## src/rtl/rob_alloc_ctrl.sv

```systemverilog
`default_nettype none
// +--------------------------------------------------------------------------+
// | rob_alloc_ctrl: ROB head/tail allocation, writeback steering and commit   |
// | Revision: 1.0                                                            |
// +--------------------------------------------------------------------------+
module rob_alloc_ctrl #(
  parameter int ROB_DEPTH = 8,
  parameter int ROB_IDX_W = 3
) (
  input  logic                 clk,
  input  logic                 rst,
  input  logic                 flush,
  input  logic                 alloc_req,
  output logic                 alloc_ack,
  output logic [ROB_IDX_W-1:0] alloc_idx,
  output logic [ROB_DEPTH-1:0] line_write_en,
  input  logic                 wb_en,
  input  logic [ROB_IDX_W-1:0] wb_idx,
  output logic [ROB_DEPTH-1:0] line_update_en,
  input  logic [ROB_DEPTH-1:0] line_done,
  output logic                 commit_valid,
  output logic [ROB_IDX_W-1:0] commit_idx,
  input  logic                 commit_ack,
  output logic [ROB_IDX_W:0]   count,
  output logic                 full,
  output logic                 empty,
  output logic                 wb_err
);

  localparam logic [ROB_IDX_W:0]   DEPTH_CNT = (ROB_IDX_W+1)'(ROB_DEPTH);
  localparam logic [ROB_IDX_W:0]   CNT_ONE   = (ROB_IDX_W+1)'(1);
  localparam logic [ROB_IDX_W-1:0] IDX_ONE   = ROB_IDX_W'(1);
  localparam logic [ROB_DEPTH-1:0] ONE_HOT0  = ROB_DEPTH'(1);

  logic [ROB_IDX_W-1:0] head_q, head_d;
  logic [ROB_IDX_W-1:0] tail_q, tail_d;
  logic [ROB_IDX_W:0]   count_q, count_d;
  logic [ROB_DEPTH-1:0] valid_q, valid_d;
  logic                 wb_err_q, wb_err_d;

  logic wb_hit;
  logic wb_miss;
  logic commit_fire;

  always_comb begin
    full         = (count_q == DEPTH_CNT);
    empty        = (count_q == '0);
    // Full is taken from the registered count, so a same-cycle commit never frees a slot early.
    alloc_ack    = alloc_req & ~full & ~flush;
    wb_hit       = wb_en & valid_q[wb_idx] & ~flush;
    wb_miss      = wb_en & ~valid_q[wb_idx] & ~flush;
    commit_valid = ~empty & valid_q[head_q] & line_done[head_q] & ~flush;
    commit_fire  = commit_valid & commit_ack;

    line_write_en  = alloc_ack ? (ONE_HOT0 << tail_q) : '0;
    line_update_en = wb_hit    ? (ONE_HOT0 << wb_idx) : '0;
  end

  assign alloc_idx  = tail_q;
  assign commit_idx = head_q;
  assign count      = count_q;
  assign wb_err     = wb_err_q;

  always_comb begin
    head_d   = head_q;
    tail_d   = tail_q;
    count_d  = count_q;
    valid_d  = valid_q;
    wb_err_d = wb_err_q | wb_miss;

    if (flush) begin
      head_d  = '0;
      tail_d  = '0;
      count_d = '0;
      valid_d = '0;
    end else begin
      // Head and tail differ whenever both fire: commit needs non-empty, alloc needs non-full.
      if (commit_fire) begin
        valid_d[head_q] = 1'b0;
        head_d          = head_q + IDX_ONE;
      end
      if (alloc_ack) begin
        valid_d[tail_q] = 1'b1;
        tail_d          = tail_q + IDX_ONE;
      end
      if (alloc_ack && !commit_fire) begin
        count_d = count_q + CNT_ONE;
      end else if (commit_fire && !alloc_ack) begin
        count_d = count_q - CNT_ONE;
      end
    end
  end

  always_ff @(posedge clk) begin
    if (rst) begin
      head_q   <= '0;
      tail_q   <= '0;
      count_q  <= '0;
      valid_q  <= '0;
      wb_err_q <= 1'b0;
    end else begin
      head_q   <= head_d;
      tail_q   <= tail_d;
      count_q  <= count_d;
      valid_q  <= valid_d;
      wb_err_q <= wb_err_d;
    end
  end

endmodule
`default_nettype wire

```

## config.mk

```make
export PLATFORM = asap7
export DESIGN_NAME = rob_alloc_ctrl
export DESIGN_NICKNAME = d
export VERILOG_FILES = /design/src/rtl/rob_alloc_ctrl.sv
export SDC_FILE = /design/constraint.sdc
export NUM_CORES = 1
export LEC_CHECK = 0
export BUFFER_PORTS_ARGS = -buffer_cell BUFx2_ASAP7_75t_R
export CAP_MARGIN = 20
export CORE_MARGIN = 0.75
export CORE_UTILIZATION = 54
export CORNER = BC
export CTS_BUF_LIST = BUFx16f_ASAP7_75t_R
export CTS_CLUSTER_DIAMETER = 25
export CTS_CLUSTER_SIZE = 30
export DETAILED_ROUTE_END_ITERATION = 8
export GPL_TIMING_DRIVEN = 1
export PLACE_DENSITY = 0.91
export SLEW_MARGIN = 20
export SYNTH_ARGS = -nofsm -noshare
export SYNTH_HDL_FRONTEND = slang
export SYNTH_SLANG_ARGS = --single-unit
```

## constraint.sdc

```tcl
# times in ps, capacitances in fF
create_clock -name clk -period 470 [get_ports clk]
set_input_delay 23.5 -clock clk [delete_from_list [all_inputs] [get_ports clk]]
set_output_delay 23.5 -clock clk [all_outputs]
set_load 5 [all_outputs]
```

==> run metrics, run 1 <==
CTS Buf Count=3; Routed WL=413 um; Hold Crit Class=input pin to flip-flop; fraction of final layout cells with drive strength greater than 1=41.5%; number of antenna-violating nets in the routed design=0; layout net count=between 200 and 250; switching power share of the total=23.0%; maximum ir drop on the vdd rail=about 0.0026 V; CP required=between 400 and 500 ps; sequential element share of the synthesized area=between 20% and 30%; Detailed Route Iter0 Violations=40; area occupied by multi-input gates=about 12 um2; part of the total power dissipated in the clock network=48.7%; endpoint kind of the worst setup timing path=flip-flop; quantity of I/O buffers inserted on ports=47; DIE WIDTH=approximately 7.7 um; via count=1665; worst slack at placement=roughly 180 ps; final worst setup slack=around 180 ps; FF+latch count, synth=19; clock insertion delay at the later pin of the skew report=29 ps; RSZ-0062 raised after global routing=false; cell chosen for the clock root=BUFx16f; post-CTS setup repair buffer count=0; Flop pwr share=between 30 and 40%; number of diodes added for antenna fixing=0; post-synthesis instance total=188; number of inserted filler cells in the final layout=between 200 and 250; highest-count cells in the layout ignoring fill and taps=BUFx2 (47), INVx1 (34), OR3x1 (22), DFFHQNx1 (19); Max Buffers Root-to-Sink=2; standard-cell rows=22; Worst slew margin=a little under three quarters; worst clock skew=1.65 ps; synth unique cells=32; warning count from the yosys run=1; mapped cell area=approximately 21 um2; Leak=17.1 nW; Main synth FF type=DFFHQNx1; final number of setup-violating endpoints=0; clock tree from TritonCTS=built; share of the cycle needed by the critical path after routing=just over 60%; RePlAce Congestion=between 0.5 and 0.6; Avg WL per Cell=about 1.5 um; Async SR Flop Fraction=0%; maximum fanout along the worst path=9; die area=roughly 60 um2; maximum clock rate=3430 MHz; switching pwr=around 39 uW; sum of overflow across all layers after global routing=0; endpoint arrival time on the critical path=just over 300 ps; first-pass detailed-route iteration total=2; clock sink total=19; critical path class=flip-flop to flip-flop; Area Growth Syn to Fin=21.9%; maximum capacitance violations=0; run status=finished, final reports clean; via count of the first global-routing pass=around 1700; post-route setup TNS=0 ps; Comb pwr share=14.0%; final hold violation count=0; Tmin final=roughly 290 ps; largest net degree at the start of global routing=16; Top Ports=48; height of the chip=7.71 um; startpoint type of the worst setup path=flip-flop; synthesized net count=roughly 210; count of unresolved DRC violations after routing=0; drt via density=between 6 and 7; hpwl dp=about 320 um; Max Transition Viols Final=0; commonest non-fill, non-tap cell in the layout=BUFx2; Mean Syn Cell Area=approximately 0.11 um2; first-pass GRT wire length=slightly below 700 um; Power per Cell Area=~6700 nW/um2; Placeable Area=roughly 37 um2; quantity of gates resized following cts=0; Worst-Margin Slew=approximately 90 ps; Initial Utilization=57.0%; sequential cell area=around 5.5 um2; Pint=131 uW; number of hold buffers added after cts=0; H-tree Lvls=1; CTS clock-pin slew for the worst setup and hold paths=approximately 8.4 ps; GR Util All Layers=a little under a tenth
power by group through the flow:
stage               Clock, mW  Sequential, mW  Combinational [mW]
finish                 0.0827          0.0634              0.0237
floorplan                   0          0.0647              0.0186
global placement            0          0.0647              0.0234
detailed placement          0          0.0648              0.0236
global route           0.0858          0.0633              0.0249
CTS                    0.0832          0.0634              0.0238
routing by layer:
layer	wire, um	vias to the layer above	global-route usage [%]
M7	0	-	0
M6	0	0	0
M5	17	0	2.93
M4	42	24	3.42
M3	200	96	19.0
M2	152	856	19.0
M1	-	689	-
critical path, cell delays in order, from the launching register on:
cell and delay, ps:
DFFHQNx1 70, AND2x2 32, AO33x2 33, NOR3x1 23, AO21x1 33, FAx1 24, OR2x2 21, AO21x1 19
AO21x1 18, OAI21x1 6
cell usage after synthesis (5+ instances only):
| cell type | count | share of area [%] |
|---|---|---|
| INVx1 | 33 | 6.9 |
| OR3x1 | 22 | 9.2 |
| DFFHQNx1 | 19 | 27 |
| AND2x2 | 14 | 5.9 |
| AND3x1 | 14 | 5.9 |
| NAND2x1 | 12 | 5.0 |
| AO21x1 | 9 | 3.8 |
| AOI21x1 | 8 | 4.5 |
| NOR2x1 | 7 | 2.9 |
| OA21x2 | 7 | 3.4 |
| BUFx2 | 5 | 1.7 |
| OA211x2 | 5 | 2.8 |
state kept, by name, summed over array words and instances (netlist names):
register,flops
commit_idx,3
alloc_idx,3
wb_err,1
valid_q,8
count,4
worst paths after layout:
kind	from	to	slack [ps]	cells past startpoint
worst min-delay path	rst	wb_err$_SDFF_PP0_	7	2
worst max-delay path	commit_idx[2]$_SDFFE_PP0P_	count[2]$_SDFFE_PP0P_	178	9
worst max register to register	commit_idx[2]$_SDFFE_PP0P_	count[2]$_SDFFE_PP0P_	178	9
worst min register to register	wb_err$_SDFF_PP0_	wb_err$_SDFF_PP0_	37	1
per-stage QoR:
step	cell area (um2)	hold slack, ps	instances	power (mW)	utilization, %
after floorplan	20.8	18.2	188	0.0832	-
after global placement	24.4	36.1	269	0.0881	66.7
final	25.4	7.27	273	0.170	69.5
after detailed placement	24.4	36.4	269	0.0884	66.7
after CTS	25.4	6.77	273	0.170	69.5
after global routing	25.4	7.43	273	0.174	69.5
cell families after synthesis:
logic type	count (synthesis)	share of synthesized area, %
buffers and inverters	47	14.5
and+or+nand+nor	82	36.2
DFF	19	26.6
xor gates and xnor gates	3	2.38
adders and majority gates	1	0.979
AOI/OAI and AO/OA	36	19.3
area by class of cell:
cell class / instances / area share, %
clock buffer: 3 / 3.79
clock inverter: 1 / 0.172
inverter: 37 / 7.40
multi-input combinational: 122 / 48.3
sequential: 19 / 21.8
tap: 44 / 5.05
timing repair buffer: 47 / 13.5
No activity file was read; power rests on OpenSTA's default activity.
==> run 2, diff against run 1 <==
CORE_UTILIZATION = 48   (was 54)
PLACE_DENSITY = 0.86   (was 0.91)
clock period = 255 ps   (was 470 ps; I/O delays follow)
==> run 2 against run 1 <==
Against the previous run:
- register-to-register slack worse by 170 ps
- clock power is 87% higher
- clock-buffer cell count stayed put
- die area is 10% higher
- largest cell class unchanged
- highest routed layer unchanged
- largest power group unchanged
- utilization is 6.8 points lower
==> run metrics, run 2 (synthesis results as in run 1) <==
run status=finished, final reports clean; Leak=about 18 nW; switching power share of the total=23.6%; Flop pwr share=36.7%; critical path class=flip-flop to output pin; area of placed instances=25.4 um2; RePlAce Congestion=0.502; standard-cell rows=24; commonest non-fill, non-tap cell in the layout=BUFx2; Cell Chain, Critical Path=AND3x1, AND2x4, OR3x1, BUFx3, OR2x2, OR3x1, INVx1, BUFx2; Top Ports=48; hpwl dp=approximately 330 um; via count=around 1700; Detailed Route Iter0 Violations=39; switching pwr=between 70 and 80 uW; number of cells in the design after placement=between 200 and 300; maximum clock rate=4070 MHz; Non-Filler Instances=286; Max Transition Viols Final=0; final hold violation count=0; height of the chip=8.09 um; Largest delay share family, worst path=simple AND/OR/NAND/NOR gates; Pint=243 uW; Routed WL=a little over 400 um; clock insertion delay at the later pin of the skew report=~29 ps; DIE WIDTH=between 8 and 9 um; Layout Utilization=between 60% and 70%; drt via density=5.97; clock tree from TritonCTS=built; Hold Crit Class=input pin to flip-flop; CP required=between 200 and 250 ps; via count of the first global-routing pass=1656; Comb pwr share=roughly 14%; Area Growth Syn to Fin=27.3%; highest-count cells in the layout ignoring fill and taps=BUFx2 (48), INVx1 (32), OR3x1 (22), DFFHQNx1 (18); sum of overflow across all layers after global routing=0; Biggest register=valid_q; H-tree Lvls=1; hold_ws=~7 ps; Max Buffers Root-to-Sink=2; worst clock skew=~1.7 ps; Placeable Area=around 42 um2; startpoint type of the worst setup path=flip-flop; quantity of I/O buffers inserted on ports=47; Worst slew margin=around three quarters; largest net degree at the start of global routing=16; worst slack at placement=between 5 and 6 ps; first-pass detailed-route iteration total=3; fraction of final layout cells with drive strength greater than 1=between 40 and 50%; maximum capacitance violations=0; CTS Buf Count=3; Tmin final=around 250 ps; maximum single-stage delay on the critical path=between 30 and 40 ps; maximum fanout along the worst path=8; final number of setup-violating endpoints=0; first-pass GRT wire length=690 um; RSZ-0062 raised after global routing=false; Initial Utilization=about half; maximum ir drop on the vdd rail=approximately 0.0039 V; post-route cell area=26.5 um2; clock sink total=19; final worst setup slack=between 9 and 10 ps; endpoint kind of the worst setup timing path=output pin; share of the cycle needed by the critical path after routing=96.4%; die area=65.4 um2; part of the total power dissipated in the clock network=around half; cell chosen for the clock root=BUFx16f; CTS clock-pin slew for the worst setup and hold paths=8 ps; GR Util All Layers=about 8%; CP bufs+invs=3; cell repeated most along the worst path=OR3x1; number of diodes added for antenna fixing=0; endpoint arrival time on the critical path=approximately 230 ps; Worst-Margin Slew=83.0 ps; max FFs per register=8; post-route setup TNS=0 ps; Avg WL per Cell=1.44 um; worst-path cell with the longest stage delay=DFFHQNx1; layout net count=around 260; number of antenna-violating nets in the routed design=0; Power per Cell Area=between 10000 and 15000 nW/um2; overall power of the completed layout=approximately 320 uW; count of unresolved DRC violations after routing=0
==> run 2: cell count changes in the layout (fill, tap and decap cells not counted), sizes merged <==
cell	before	now
BUF	50	59
==> run 2: path summary, 6_finish.rpt <==
kind	startpoint	endpoint	slack, ps	cells past startpoint
setup / recovery	count[1]$_SDFFE_PP0P_	line_write_en[6]	9	8
hold / removal	rst	wb_err$_SDFF_PP0_	7	3
setup reg to reg	commit_idx[0]$_SDFFE_PP0P_	count[2]$_SDFFE_PP0P_	10	10
hold reg to reg	wb_err$_SDFF_PP0_	wb_err$_SDFF_PP0_	37	1
==> run 2: cell type report <==
class | count | area, um2
Clock buffer | 3 | 0.962
Clock inverter | 1 | 0.0583
Fill cell | 238 | 15.8
Inverter | 37 | 1.90
Multi-Input combinational cell | 122 | 12.4
Sequential cell | 19 | 5.55
Tap cell | 48 | 1.40
Timing Repair Buffer | 56 | 4.26
==> run 2: power by group through the flow <==
stage | clock network (mW) | registers [mW] | logic (mW)
after floorplan | 0 | 0.119 | 0.0345
after global placement | 0 | 0.119 | 0.0454
after detailed placement | 0 | 0.119 | 0.0458
after CTS | 0.156 | 0.117 | 0.0462
after global routing | 0.159 | 0.117 | 0.0485
final | 0.155 | 0.116 | 0.0461
==> run 2: repair_timing <==
action,CTS,global route
endpoints found under the hold margin,1,0
resized for setup,0,1
setup buffers,0,0
endpoints found under the setup margin,0,1
hold buffers,1,0
==> run 2: tightest hold or removal path: stages <==
cell	delay (ps)
BUFx2	10
BUFx2	16
AOI21x1	6
==> run 2: metal layers <==
layer  GRT usage [%]  vias up  wire length, um
M4              2.69       26               36
M6                 0        0                0
M1                 -      707                -
M5              1.91        0               12
M7                 0        -                0
M2              17.3      886              162
M3              16.4       89              199
==> run 3, diff against run 2 <==
BUFFER_PORTS_ARGS = -buffer_cell BUFx3_ASAP7_75t_R   (was -buffer_cell BUFx2_ASAP7_75t_R)
CAP_MARGIN = not set   (was 20)
==> run 3 against run 2 <==
Against the previous run:
- non-clock buffer count stayed put
- clock-buffer cell count stayed put
- sequential power hardly changed
- wire length is 3.4% higher
- final area is 2.5% higher
- register-to-register slack worse by 4 ps
- final cell count stayed put
- critical endpoint is now count[2]$_SDFFE_PP0P_
- largest cell class unchanged
- largest power group unchanged
==> run metrics, run 3 (synthesis results as in run 1) <==
Initial Utilization=49.2%; startpoint type of the worst setup path=flip-flop; commonest non-fill, non-tap cell in the layout=BUFx3; quantity of I/O buffers inserted on ports=47; r2r worst-path depth=10; number of cells in the design after placement=approximately 280; number of antenna-violating nets in the routed design=0; cell chosen for the clock root=BUFx16f; critical register-to-register path startpoint=commit_idx[0]$_SDFFE_PP0P_; maximum capacitance violations=0; maximum fanout along the worst path=8; clock tree from TritonCTS=built; Top Ports=48; max FFs per register=8; timing startpoint of the critical path=commit_idx[0]$_SDFFE_PP0P_; flop-to-flop setup slack=~6.6 ps; highest-count cells in the layout ignoring fill and taps=BUFx3 (54), INVx1 (33), OR3x1 (22), DFFHQNx1 (19); RSZ-0062 raised after global routing=false; H-tree Lvls=1; Biggest register=valid_q; die area=between 60 and 70 um2; CP required=approximately 270 ps; overall power of the completed layout=roughly 320 uW; Tmin final=248 ps; number of diodes added for antenna fixing=0; DIE WIDTH=roughly 8.1 um; capture instance of the worst register-to-register path=count[2]$_SDFFE_PP0P_; endpoint arrival time on the critical path=approximately 270 ps; GR Util All Layers=8.37%; first-pass GRT wire length=713 um; Max Buffers Root-to-Sink=2; post-CTS setup repair buffer count=0; first-pass detailed-route iteration total=3; Worst slew margin=73.6%; hpwl dp=~330 um; Detailed Route Iter0 Violations=34; Worst-Margin Slew=between 80 and 90 ps; count of unresolved DRC violations after routing=0; height of the chip=8.09 um; Avg WL per Cell=~1.5 um; run status=finished, final reports clean; maximum clock rate=slightly above 4000 MHz; final hold violation count=0; fraction of final layout cells with drive strength greater than 1=between 40% and 50%; RePlAce Congestion=0.499; CTS Buf Count=3; Max Transition Viols Final=0; Area Growth Syn to Fin=30.4%; maximum ir drop on the vdd rail=0.00347 V; Power per Cell Area=~12000 nW/um2; endpoint kind of the worst setup timing path=flip-flop; number of inserted filler cells in the final layout=around 220; sum of overflow across all layers after global routing=0; critical path class=flip-flop to flip-flop; layout net count=around 260; Routed WL=between 400 and 500 um; drt via density=approximately 6; worst clock skew=between 1 and 1.5 ps; standard-cell rows=24; Hold Crit Class=input pin to flip-flop; clock insertion delay at the later pin of the skew report=between 20 and 30 ps; via count=1719; Leak=around 20 nW; Placeable Area=approximately 42 um2; clock sink total=19; post-route setup TNS=0 ps; final number of setup-violating endpoints=0; share of the cycle needed by the critical path after routing=roughly 97%; hold_ws=between 4 and 5 ps; largest net degree at the start of global routing=16; via count of the first global-routing pass=about 1600; CTS clock-pin slew for the worst setup and hold paths=between 7 and 8 ps; end point of the critical path=count[2]$_SDFFE_PP0P_; Non-Filler Instances=about 290; number of stages on the worst hold path=3; Layout Utilization=between 60 and 70%
run 3: critical path: stages (launching register included):
cell      delay (ps)
DFFHQNx1          60
INVx6             12
OR3x1             22
AO33x2            32
NOR3x2            11
AO21x1            19
FAx1              18
OR2x2             20
AO21x1            19
AO21x1            18
OAI21x1            6
run 3: timing repair:
| item | 4_1_cts | 5_1_grt |
|---|---|---|
| endpoints found under the hold margin | 1 | 0 |
| hold buffers | 1 | 0 |
| resized for setup | 0 | 0 |
run 3: worst min-delay path by stage:
stage / from / endpoint / slack (ps)
floorplan: rst / wb_err$_SDFF_PP0_ / 7
global placement: rst / wb_err$_SDFF_PP0_ / 23
detailed placement: rst / wb_err$_SDFF_PP0_ / 23
CTS: rst / wb_err$_SDFF_PP0_ / 4
global route: rst / wb_err$_SDFF_PP0_ / 4
finish: rst / wb_err$_SDFF_PP0_ / 4
run 3: metrics by stage:
stage          cell area, um2  setup slack, ps
4_1_cts                  27.2             7.43
6_report                 27.2             6.60
5_1_grt                  27.2            0.581
3_3_place_gp             26.1             10.2
2_1_floorplan            21.0             1.89
3_5_place_dp             26.1             6.30
run 3: area by class of cell:
type	instances	area, um2	share of cell area (%)
multi-input combinational	122	12.4	45.6
sequential	19	5.54	20.4
timing repair buffer	56	4.94	18.2
inverter	37	1.90	6.97
tap	48	1.40	5.15
clock buffer	3	0.962	3.54
clock inverter	1	0.0437	0.161
run 3: metal layers:
| layer | routed length, um | vias to the layer above | global-route usage (%) |
|---|---|---|---|
| M1 | - | 707 | - |
| M2 | 163 | 899 | 17.8 |
| M3 | 209 | 87 | 17.0 |
| M4 | 37 | 26 | 3.19 |
| M5 | 15 | 0 | 2.50 |
| M6 | 0 | 0 | 0 |
| M7 | 0 | - | 0 |
run 3: where the power goes:
group	internal (mW)	switching, mW
sequential	0.115	0.00119
combinational	0.0220	0.0274
clock	0.108	0.0461
total	0.246	0.0747
